<file path="src/rtl/pc_pkg.sv">
// Shared types and default constants for the fetch-stage program-counter generator.
package pc_pkg;

    localparam int          DEFAULT_ADDR_W       = 32;
    localparam logic [31:0] DEFAULT_RESET_VECTOR = 32'h0000_0000;
    localparam logic [31:0] DEFAULT_EXC_VECTOR   = 32'h8000_0180;
    localparam int          DEFAULT_STEP         = 4;
    localparam int          DEFAULT_RAS_DEPTH    = 4;

    // Next-PC source, listed from highest to lowest priority.
    typedef enum logic [2:0] {
        SEL_EXC,
        SEL_REDIR,
        SEL_MISALIGN,
        SEL_HOLD,
        SEL_RET,
        SEL_SEQ
    } pc_sel_t;

    // Sources that discard the instructions already in IF/ID.
    function automatic logic is_flush_src(input pc_sel_t sel);
        return (sel == SEL_EXC) || (sel == SEL_REDIR) || (sel == SEL_MISALIGN);
    endfunction

endpackage

</file>
<file path="src/rtl/ras_stack.sv">
// Return-address stack: circular buffer whose oldest entry is overwritten when a push
// arrives while full; the count saturates at RAS_DEPTH.
module ras_stack #(
    parameter int ADDR_W    = 32,
    parameter int RAS_DEPTH = 4
) (
    input  logic              clk,
    input  logic              rst,
    input  logic              push,
    input  logic              pop,
    input  logic              clear,
    input  logic [ADDR_W-1:0] din,
    output logic [ADDR_W-1:0] top,
    output logic              empty,
    output logic              full
);

    localparam int               PTR_W   = $clog2(RAS_DEPTH);
    localparam int               CNT_W   = PTR_W + 1;
    localparam logic [CNT_W-1:0] CNT_MAX = CNT_W'(RAS_DEPTH);

    logic [ADDR_W-1:0] mem_q [RAS_DEPTH];
    logic [PTR_W-1:0]  ptr_q, ptr_d, wr_idx;
    logic [CNT_W-1:0]  cnt_q, cnt_d;
    logic              wr_en;

    assign empty = (cnt_q == '0);
    assign full  = (cnt_q == CNT_MAX);
    assign top   = mem_q[ptr_q];

    // NOTE: every output of this block gets a default first, so no path leaves a latch.
    always_comb begin
        ptr_d  = ptr_q;
        cnt_d  = cnt_q;
        wr_en  = 1'b0;
        wr_idx = ptr_q;
        if (clear) begin
            cnt_d = '0;
        end else if (push && pop && !empty) begin
            // Pop-then-push collapses into rewriting the top slot in place.
            wr_en = 1'b1;
        end else if (push) begin
            ptr_d  = ptr_q + PTR_W'(1);
            wr_idx = ptr_q + PTR_W'(1);
            wr_en  = 1'b1;
            if (!full) cnt_d = cnt_q + CNT_W'(1);
        end else if (pop && !empty) begin
            ptr_d = ptr_q - PTR_W'(1);
            cnt_d = cnt_q - CNT_W'(1);
        end
    end

    // NOTE: state registers use non-blocking assignments so all flops update together.
    always_ff @(posedge clk or posedge rst) begin
        if (rst) begin
            ptr_q <= '0;
            cnt_q <= '0;
        end else begin
            ptr_q <= ptr_d;
            cnt_q <= cnt_d;
        end
    end

    // NOTE: the storage array is not reset; a zero count makes its contents unobservable.
    always_ff @(posedge clk) begin
        if (wr_en) mem_q[wr_idx] <= din;
    end

endmodule

</file>
<file path="src/rtl/pc_gen.sv">
// Fetch-stage program-counter generator: prioritised next-PC select, exception/redirect
// flush pulses, EPC capture and call/return prediction through a return-address stack.
module pc_gen
    import pc_pkg::*;
#(
    parameter int                ADDR_W       = DEFAULT_ADDR_W,
    parameter logic [ADDR_W-1:0] RESET_VECTOR = ADDR_W'(DEFAULT_RESET_VECTOR),
    parameter logic [ADDR_W-1:0] EXC_VECTOR   = ADDR_W'(DEFAULT_EXC_VECTOR),
    parameter int                STEP         = DEFAULT_STEP,
    parameter int                RAS_DEPTH    = DEFAULT_RAS_DEPTH
) (
    input  logic              clk,
    input  logic              rst,
    input  logic              stall,
    input  logic              exc_valid,
    input  logic              redirect_valid,
    input  logic [ADDR_W-1:0] redirect_target,
    input  logic              call_push,
    input  logic              ret_pop,
    output logic [ADDR_W-1:0] pc_out,
    output logic [ADDR_W-1:0] pc_plus_step,
    output logic              flush,
    output logic              misalign_err,
    output logic [ADDR_W-1:0] epc_out,
    output logic              ras_empty,
    output logic              ras_full
);

    pc_sel_t           sel;
    logic [ADDR_W-1:0] pc_q, pc_d;
    logic [ADDR_W-1:0] epc_q, epc_d;
    logic [ADDR_W-1:0] ras_top;
    logic              flush_q, flush_d;
    logic              misalign_q, misalign_d;
    logic              ras_push, ras_pop, ras_clear;
    logic              target_aligned;

    assign pc_plus_step   = pc_q + ADDR_W'(STEP);
    assign target_aligned = (redirect_target % ADDR_W'(STEP)) == '0;

    // Exception and redirect win over stall; a return with nothing stacked falls through.
    always_comb begin
        sel = SEL_SEQ;
        if (exc_valid)                  sel = SEL_EXC;
        else if (redirect_valid)        sel = target_aligned ? SEL_REDIR : SEL_MISALIGN;
        else if (stall)                 sel = SEL_HOLD;
        else if (ret_pop && !ras_empty) sel = SEL_RET;
    end

    always_comb begin
        pc_d  = pc_plus_step;
        epc_d = epc_q;
        case (sel)
            SEL_EXC: begin
                pc_d  = EXC_VECTOR;
                epc_d = pc_q;
            end
            SEL_REDIR:    pc_d = redirect_target;
            SEL_MISALIGN: begin
                pc_d  = EXC_VECTOR;
                epc_d = redirect_target;
            end
            SEL_HOLD:     pc_d = pc_q;
            SEL_RET:      pc_d = ras_top;
            default:      pc_d = pc_plus_step;
        endcase

        flush_d    = is_flush_src(sel);
        misalign_d = (sel == SEL_MISALIGN);
        // The stack only moves when the fetch stream actually advances.
        ras_push   = call_push && ((sel == SEL_RET) || (sel == SEL_SEQ));
        ras_pop    = (sel == SEL_RET);
        ras_clear  = (sel == SEL_EXC) || (sel == SEL_MISALIGN);
    end

    always_ff @(posedge clk or posedge rst) begin
        if (rst) begin
            pc_q       <= RESET_VECTOR;
            epc_q      <= '0;
            flush_q    <= 1'b0;
            misalign_q <= 1'b0;
        end else begin
            pc_q       <= pc_d;
            epc_q      <= epc_d;
            flush_q    <= flush_d;
            misalign_q <= misalign_d;
        end
    end

    ras_stack #(
        .ADDR_W    (ADDR_W),
        .RAS_DEPTH (RAS_DEPTH)
    ) u_ras (
        .clk   (clk),
        .rst   (rst),
        .push  (ras_push),
        .pop   (ras_pop),
        .clear (ras_clear),
        .din   (pc_plus_step),
        .top   (ras_top),
        .empty (ras_empty),
        .full  (ras_full)
    );

    assign pc_out       = pc_q;
    assign epc_out      = epc_q;
    assign flush        = flush_q;
    assign misalign_err = misalign_q;

endmodule

</file>
<file path="config.mk">
export PLATFORM = ihp-sg13g2
export DESIGN_NAME = pc_gen
export DESIGN_NICKNAME = d
export VERILOG_FILES = /design/src/rtl/pc_pkg.sv /design/src/rtl/ras_stack.sv /design/src/rtl/pc_gen.sv
export SDC_FILE = /design/constraint.sdc
export NUM_CORES = 1
export LEC_CHECK = 0
export BUFFER_PORTS_ARGS = -buffer_cell sg13g2_buf_2
export CORE_ASPECT_RATIO = 0.75
export CORE_MARGIN = 20
export CORE_UTILIZATION = 49
export DETAILED_ROUTE_END_ITERATION = 10
export HOLD_SLACK_MARGIN = 0.1
export PLACE_DENSITY = 0.71
export SLEW_MARGIN = 25
export SYNTH_ARGS = -nofsm -noshare
export SYNTH_HDL_FRONTEND = slang
export SYNTH_SLANG_ARGS = --single-unit
</file>
<file path="constraint.sdc">
create_clock -name clk -period 2.4 [get_ports clk]
set_input_delay 0.24 -clock clk [delete_from_list [all_inputs] [get_ports clk]]
set_output_delay 0.24 -clock clk [all_outputs]
set_load 0.03 [all_outputs]
</file>
# [Yosys cells after proc, flatten, opt, wreduce, memory -nomap -nowiden]
# Memories as Yosys holds them, arrays and structs flattened.
# Index checks and enable logic that the tools add are counted.
[op_classes] addsub=5 n_eq_ne=8 n_mux=22 n_bitwise=2 n_reduce_logical=19
[op_table] op="32-bit one-hot mux with 4 select lines" count=1
[op_table] op="32-bit one-hot mux with 2 select lines" count=1
[op_table] op="32-bit by 3-bit adder with 32-bit output (second input constant)" count=1
[op_table] op="32-bit logical NOT" count=1
[op_table] op="3-bit 2-to-1 mux" count=8
[op_table] op="2-bit 2-to-1 mux" count=6
[op_table] op="3-bit == test (second input constant)" count=3
[op_table] op="3-bit by 2-bit == test with 1-bit output (second input constant)" count=2
[op_table] op="3-bit logical NOT" count=2
[op_table] op="1-bit 2-to-1 mux" count=6
[op_table] op="3-bit AND reduction" count=2
[op_table] op="1-bit logical AND" count=5
[op_table] op="1-bit logical OR" count=4
[op_table] op="2-bit nonzero test" count=2
[op_table] op="3-bit by 1-bit adder with 3-bit output (second input constant)" count=1
[op_table] op="3-bit by 1-bit == test with 1-bit output (second input constant)" count=1
[op_table] op="3-bit inequality test (second input constant)" count=1
[op_table] op="3-bit nonzero test" count=1
[op_table] op="3-bit by 1-bit subtractor with 3-bit output (second input constant)" count=1
[op_table] op="2-bit by 1-bit adder with 2-bit output (second input constant)" count=1
[op_table] op="2-bit inequality test (second input constant)" count=1
[op_table] op="1-bit inverter" count=2
[op_table] op="2-bit OR reduction" count=1
[op_table] op="2-bit by 1-bit subtractor with 2-bit output (second input constant)" count=1
[op_table] op="1-bit logical NOT" count=1
[word_totals] register_bits=71 mem_bits_rw=128 in_bits=39 out_inout_bits=100 word_cells=63 mem_count=1
[memory_table] memory="u_ras.mem_q" depth=4 width=32 rd=1 rd_ports_with_merged_regs=0 write_ports=1 line="ras_stack.sv:22" rtl="logic [ADDR_W-1:0] mem_q [RAS_DEPTH];"

# [Logic depth before layout (Yosys ltp)]
# Gate-level depths: netlist of run 1.
[depth] word_depth=16 ltp_mapped=9 depth_no_buf=6

# [Hierarchy]
# A second synthesis of run 1 with hierarchy kept.
[hier_totals] hier_cells=1342 area_unflattened_um2=21962.3
[by_module_without_submodules] module="ras_stack" n_inst=1 cells_each=821 area_each_um2=14382.7 seq_area_each_um2=6515.5
[by_module_without_submodules] module="pc_gen" n_inst=1 cells_each=521 area_each_um2=7579.6 seq_area_each_um2=3233.3

# [Least setup slack after synthesis of run 1]
# Ideal clock, no wire load.
[synth_timing] path_kind="reg-to-reg" from="reg pc_q[4] (netlist: pc_out[4])" to="mem u_ras.mem_q[0][18]" setup_time_ns=0.120 arrival_time_ns=1.575 required_time_ns=2.280 path_slack_ns=0.705 stages_incl_launch_ff=9 path_buffers=3 period_less_slack_ns=1.695 path_cell_list="dfrbpq_1 > buf_8 > and4_1 > buf_8 > and3_2 > buf_8 > nand4_1 > xnor2_1 > mux2_1"
[synth_via] elab_chain_cells=1
[synth_rtl] element="start: declaration" line="pc_gen.sv:30" rtl="logic [ADDR_W-1:0] pc_q, pc_d;"
[synth_rtl] element="start signal: assignment" line="pc_gen.sv:83" rtl="pc_q <= pc_d;"
[synth_rtl] element="32-bit by 3-bit adder with 32-bit output" line="pc_gen.sv:38" rtl="assign pc_plus_step = pc_q + ADDR_W'(STEP);"
[synth_rtl] element="via pc_plus_step[18]" line="pc_gen.sv:21" rtl="output logic [ADDR_W-1:0] pc_plus_step,"
[synth_rtl] element="end: declaration" line="ras_stack.sv:22"
# The timed path passes the listed nets, and every way through them passes these cells.

# [Final worst setup path of run 1]
[layout_timing] from="reg pc_q[4] (netlist: pc_out[4])" to="out pc_plus_step[18]"
[layout_via] elab_chain_cells=1
[layout_rtl] element="32-bit by 3-bit adder with 32-bit output" line="pc_gen.sv:38"
[layout_rtl] element="end: declaration" line="pc_gen.sv:21"
# No other way between the ends.

==> results of run 1 <==
==> per-stage QoR <==
stage                     utilization (%)  area, um2  power (mW)
after floorplan                         -      19740       6.879
after global placement              54.83      20620       7.287
after detailed placement            54.83      20620       7.314
after CTS                           59.01      22190       10.32
after global routing                59.30      22300       10.61
final                               59.30      22300       10.30
==> power by group <==
group | total (mW) | internal, mW | switching, mW
registers | 5.50 | 5.25 | 0.248
logic | 1.80 | 1.07 | 0.728
clock network | 3.01 | 1.99 | 1.02
total | 10.3 | 8.31 | 2.00
==> sequential cells by signal (all words and copies together), names as in the netlist <==
register	cells
epc_out	32
u_ras.ptr_q	2
pc_out	32
flush	1
misalign_err	1
u_ras.cnt_q	3
u_ras.mem_q	128
==> metal layers <==
metal / global-route usage (%) / wire length [um] / vias to the layer above / share of wire [%]
Metal5: 0 / 14 / - / 0.036
Metal4: 0.02283 / 958 / 4 / 2.4
Metal3: 15.85 / 18570 / 168 / 47
Metal2: 21.24 / 19800 / 3422 / 50
Metal1: - / - / 3743 / -
==> logic make-up (layout without fill, tap and decap cells) <==
| logic type | count (synthesis) | after routing | synth area share (%) |
|---|---|---|---|
| other | 1 | 128 | 0.03856 |
| DFF | 199 | 199 | 51.80 |
| muxes | 230 | 230 | 25.58 |
| AOI/OAI and AO/OA | 98 | 98 | 6.263 |
| buffers and inverters | 108 | 322 | 6.373 |
| and+or+nand+nor | 149 | 149 | 7.558 |
| xor gates and xnor gates | 31 | 31 | 2.391 |
==> placed cells by master, fill, tap and decap left out, types with 4 or more instances in the layout <==
master / synthesis / final
and3_1: 9 / 9
dfrbpq_1: 199 / 199
xnor2_1: 26 / 26
buf_16: 2 / 16
a22oi_1: 15 / 15
tiehi: 1 / 128
nor2_1: 22 / 22
o21ai_1: 15 / 15
nand3_1: 26 / 26
a21o_1: 20 / 20
inv_1: 29 / 36
a21oi_1: 13 / 13
buf_8: 15 / 34
mux2_1: 197 / 197
buf_1: 26 / 78
nand4_1: 17 / 17
mux4_1: 32 / 32
xor2_1: 5 / 5
nand3b_1: 4 / 4
nand2_1: 29 / 29
buf_2: 21 / 153
and2_1: 8 / 8
a221oi_1: 34 / 34
nor3_1: 11 / 11
and4_1: 6 / 6
==> worst max-delay path, stage by stage, from the launching register on <==
cell and delay (ps):
dfrbpq_1 250, and4_1 280, and3_2 250, buf_1 170
nand4_1 280, xnor2_1 170, buf_2 120, buf_2 120
==> cell type report <==
cell class              instances  area share, %
inverters                      29         0.7079
multi-input cells             508          35.27
clock buffers                  49          6.745
repair buffers                237          9.219
flip-flops and latches        199          43.72
tie cells                     128          4.166
clock inverters                 7         0.1709
==> what timing repair did <==
action,in CTS,in global routing
hold endpoints to repair,2,1
setup buffers,0,11
hold buffers,2,1
endpoints found under the setup margin,0,5
resized for setup,0,0
==> final timing paths <==
| kind | start | endpoint | slack (ps) | depth (start not counted) |
|---|---|---|---|---|
| worst max register to register | pc_out[4]$_DFFE_PP0N_ | u_ras.mem_q[3][18]$_DFFE_PP_ | 560 | 8 |
| min in group asynchronous | rst | u_ras.cnt_q[0]$_DFFE_PP0P_ | 170 | 2 |
| worst max-delay path | pc_out[4]$_DFFE_PP0N_ | pc_plus_step[18] | 140 | 7 |
| worst min register to register | epc_out[5]$_DFFE_PP0P_ | epc_out[5]$_DFFE_PP0P_ | 310 | 1 |
| worst min-delay path | stall | u_ras.ptr_q[0]$_DFFE_PP0P_ | 120 | 4 |
| max in group asynchronous | rst | pc_out[7]$_DFFE_PP0N_ | 1690 | 4 |
==> flow_metrics.py, run 1 <==
metrics = {
    "clock_tree": {
        "h-tree-depth": 5,
        "clk_pin_slew_ps": 30,
        "cts_tree": "done",
        "clockBufferDepth": 3,
        "cts-root-buf": "buf_8",
        "clk_latency_ps": 380,
        "cts.sinks": 199,
        "cts_buffers": 49,
    },
    "status": {
        "status": "finished with violations",
        "violations": "fanout limit",
    },
    "global_route": {
        "grt_usage_pct": 9.167,
        "grt_max_degree": 17,
        "grt_pass1_vias": 7695,
        "antenna_found_initial": 0,
        "gr-total-overflow": 0,
        "grt_first_pass_wirelength_mm": 58.19,
    },
    "routing": {
        "wire_per_inst_um": 34.01,
        "num_vias": 7337,
        "firstDrtPassIters": 5,
        "wirelength_mm": 39.35,
        "first_iter_violations": 324,
        "ant_nets": 0,
        "vias_per_cell": 6.341,
        "drc": 0,
    },
    "critical_path": {
        "cp.required_ps": 2160,
        "end_kind": "output port",
        "path_class": "register to output port",
        "cp-start-kind": "register",
        "crit_arrival_ps": 2020,
        "path_max_fanout": 8,
    },
    "synth": {
        "yosys.area.top_type": "dfrbpq_1",
        "yosysWarnings": 1,
        "ys.flop_type": "dfrbpq_1",
        "ys_seq_elements": 199,
        "yosysMostFrequentCell": "dfrbpq_1",
        "synth.area.top_cells": "dfrbpq_1 52%, mux2_1 19%, mux4_1 6.5%",
        "synth_area_um2": 18820,
        "synthTopCellsByCount": "199 x dfrbpq_1, 197 x mux2_1, 34 x a221oi_1",
        "ys_seq_area_share_pct": 51.80,
        "avgSynthCellArea_um2": 23.06,
        "syn_inst": 816,
        "yosysUniqueCellTypes": 39,
        "yosys.area.top_type_share_pct": 51.80,
    },
    "sta": {
        "fin_skew_ps": 8.035,
        "drv_fanout": 1,
        "hold_viol": 0,
        "relSlewSlack_pct": 78.38,
        "whs_ps": 119.9,
        "period_minus_slack_ps": 2261,
        "fin_tns_setup_ps": 0,
        "max_freq_ghz": 0.4424,
        "worst_pin_slew_ps": 542.1,
        "finalCritPeriodShare_pct": 94.19,
        "finalSetupViolations": 0,
        "worst_slack_ps": 139.4,
        "final_max_slew_viol_count": 0,
    },
    "power": {
        "power_leakage_nw": 1107,
        "irDropWorstVdd_mv": 9.409,
        "powerDensity_nw_per_um2": 462.1,
    },
    "floorplan": {
        "pin_count": 139,
        "die_area_um2": 55850,
        "die_width_um": 266.3,
        "nWellTaps": 0,
        "die_y_um": 209.7,
        "start_util_pct": 50.05,
        "core_area_um2": 37600,
        "num_rows": 44,
    },
    "cells_and_area": {
        "n_antenna_cell": 0,
        "instances_no_fill": 1157,
        "num-nets-final": 1191,
        "nFillCells": 1887,
        "drive_above_1_share_pct": 18.50,
        "ff_latch_area_um2": 9749,
        "multiInputGateArea_um2": 7865,
        "syn_to_final_growth_pct": 18.48,
    },
    "run": {
        "drv_cap": 0,
    },
    "placement": {
        "post-dp-hpwl_mm": 30.65,
        "gp_congestion": 0.4799,
        "pre_cts_slack_ps": 475.8,
        "dp.cells": 1087,
        "io_buffers": 138,
    },
    "worst_hold_path": {
        "hold_path.class": "primary input to register",
    },
}
Note: power is estimated with default switching activity, not from simulation.
==> run 2: changes to the inputs <==
--- a/config.mk
+++ b/config.mk
@@ -7,4 +7,5 @@
 export LEC_CHECK = 0
 export BUFFER_PORTS_ARGS = -buffer_cell sg13g2_buf_2
+export CAP_MARGIN = 25
 export CORE_ASPECT_RATIO = 0.75
 export CORE_MARGIN = 20
==> constraint.sdc (replaced) <==
create_clock -name clk -period 2.4 [get_ports clk]
set_input_delay 0.36 -clock clk [delete_from_list [all_inputs] [get_ports clk]]
set_output_delay 0.36 -clock clk [all_outputs]
set_load 0.03 [all_outputs]
==> run 2 against run 1 <==
Via count grew 1.5%. Highest routed layer unchanged. Sequential power is essentially flat. Clock skew grew 5.8 ps. First-iteration DRC count grew 8.6%. Cell area grew 0.92%. Critical path depth grew 1. The run still ends with fanout limit unresolved. Global-route usage grew 0.092 points. Die area is the same. Register-to-register slack gained 30 ps.
==> flow_metrics.py, run 2 (synthesis gave the netlist of run 1 again) <==
metrics = {
    "global_route": {
        "metal4_usage_pct": 0.1598,
        "grt_max_degree": 17,
        "grt_pass1_vias": 7813,
        "metal2_usage_pct": 20.73,
        "grt_first_pass_wirelength_mm": 58.94,
        "gr-total-overflow": 0,
        "grt_usage_pct": 9.259,
        "grt-busiest-layer": "Metal2",
        "antenna_found_initial": 0,
        "metal3_usage_pct": 16.43,
    },
    "cells_and_area": {
        "mostFrequentLayoutCell": "dfrbpq_1",
        "num-nets-final": 1210,
        "layout_common_cells": "199 x dfrbpq_1, 197 x mux2_1, 163 x buf_2",
        "largest-register": "u_ras.mem_q",
        "finalCoreUtilization_pct": 59.85,
        "instances_no_fill": 1176,
        "drive_above_1_share_pct": 19.64,
        "nFillCells": 1851,
        "syn_to_final_growth_pct": 19.57,
        "largest_register_ffs": 128,
        "n_antenna_cell": 0,
    },
    "power": {
        "power_mw": 10.30,
        "power_leakage_nw": 1102,
        "powerDensity_nw_per_um2": 457.5,
        "irDropWorstVdd_mv": 9.816,
    },
    "critical_path": {
        "critPathSlowestCell": "dfrbpq_1",
        "path_buf_inv": 4,
        "crit_path_max_incr_delay_ps": 270,
        "cp-start-kind": "register",
        "crit_chain": "and4_2 -> and3_2 -> buf_2 -> buf_1 -> nand4_1 -> buf_2 -> xnor2_1 -> buf_2",
        "path_class": "register to output port",
        "crit_arrival_ps": 1950,
        "path_delay_family": "simple AND/OR/NAND/NOR gates",
        "end_kind": "output port",
        "path_common_cell": "buf_2",
        "cp.required_ps": 2040,
        "path_max_fanout": 8,
    },
    "placement": {
        "dp.cells": 1089,
        "post-dp-hpwl_mm": 30.60,
        "gp_congestion": 0.4698,
        "io_buffers": 138,
    },
    "clock_tree": {
        "cts.sinks": 199,
        "clk_pin_slew_ps": 30,
        "cts_tree": "done",
        "clockBufferDepth": 3,
        "cts_buffers": 49,
        "cts-hold-fix-buffers": 0,
        "clk_latency_ps": 380,
        "cts-root-buf": "buf_8",
        "h-tree-depth": 5,
    },
    "sta": {
        "final_max_slew_viol_count": 0,
        "drv_fanout": 1,
        "finalSetupViolations": 0,
        "period_minus_slack_ps": 2315,
        "worst_pin_slew_ps": 512.0,
        "fin_tns_setup_ps": 0,
        "finalCritPeriodShare_pct": 96.46,
        "max_freq_ghz": 0.4320,
        "fin_skew_ps": 13.83,
        "hold_viol": 0,
        "whs_ps": 180.9,
        "relSlewSlack_pct": 79.58,
    },
    "floorplan": {
        "start_util_pct": 50.05,
        "num_rows": 44,
        "core_area_um2": 37600,
        "die_y_um": 209.7,
        "pin_count": 139,
        "die_width_um": 266.3,
        "die_area_um2": 55850,
        "nWellTaps": 0,
    },
    "status": {
        "violations": "fanout limit",
        "status": "finished with violations",
    },
    "routing": {
        "first_iter_violations": 352,
        "firstDrtPassIters": 7,
        "dr_wl_metal4_mm": 1.163,
        "vias_per_cell": 6.330,
        "wire_per_inst_um": 33.76,
        "ant_nets": 0,
        "wirelength_mm": 39.70,
        "routed-wl-metal3_mm": 19.07,
        "wl_metal2_mm": 19.39,
        "drc": 0,
        "num_vias": 7444,
    },
    "run": {
        "drv_cap": 0,
    },
    "worst_hold_path": {
        "hold_path.class": "primary input to register",
    },
}
-- run 2: cell types whose count changed in the layout (fill, tap and decap cells not counted), sizes merged --
| cell | before | now |
|---|---|---|
| buf | 283 | 305 |
| dlygate4sd3 | 3 | 0 |
-- run 2: repair_timing --
action / 4_1_cts / 5_1_grt
resized for setup: 1 / 2
setup endpoints to repair: 11 / 10
setup buffers: 13 / 18
gates cloned: 0 / 0
pin swaps: 9 / 6
-- run 2: path summary, 6_finish.rpt --
check                                             start  depth (start not counted)                            to  slack, ps
worst max-delay path              pc_out[3]$_DFFE_PP0N_                          8              pc_plus_step[23]         90
worst min-delay path                          exc_valid                          2        misalign_err$_DFF_PP0_        180
worst max register to register    pc_out[3]$_DFFE_PP0N_                          9  u_ras.mem_q[0][22]$_DFFE_PP_        590
worst min register to register  epc_out[27]$_DFFE_PP0P_                          1       epc_out[27]$_DFFE_PP0P_        310
max in group asynchronous                           rst                          4        pc_out[16]$_DFFE_PP0N_       1510
min in group asynchronous                           rst                          2       epc_out[30]$_DFFE_PP0P_        280
-- run 2: layer usage --
layer   vias up  share of wire [%]
Metal5        -               0.18
Metal4        4                2.9
Metal3      180                 48
Metal2     3483                 49
Metal1     3777                  -
-- run 2: worst reg2reg max path: cells and delay by family (launching register included) --
| kind | cells | stage delay (ps) |
|---|---|---|
| mux | 1 | 110 |
| simple gates | 3 | 640 |
| flops | 1 | 270 |
| xor+xnor | 1 | 160 |
| buf+inv | 4 | 530 |
-- run 2: report_power, final --
| part | internal (mW) | total, mW | switching (mW) |
|---|---|---|---|
| logic | 1.07 | 1.79 | 0.721 |
| registers | 5.25 | 5.48 | 0.235 |
| clock network | 1.99 | 3.02 | 1.04 |
| total | 8.30 | 10.3 | 1.99 |
-- run 2: layout make-up --
type / count / area, um2 / share of cell area (%)
multi-input cells: 508 / 7867 / 34.96
flip-flops and latches: 199 / 9749 / 43.32
clock inverters: 7 / 38.10 / 0.1693
repair buffers: 256 / 2257 / 10.03
tie cells: 128 / 929.0 / 4.128
clock buffers: 49 / 1504 / 6.684
inverters: 29 / 159.7 / 0.7095
-- run 2: stage by stage --
stage	worst slack [ps]	area, um2
2_1_floorplan	594.4	19740
3_3_place_gp	380.1	20720
3_5_place_dp	297.4	20720
4_1_cts	19.47	22360
5_1_grt	-32.96	22500
6_report	85.05	22500
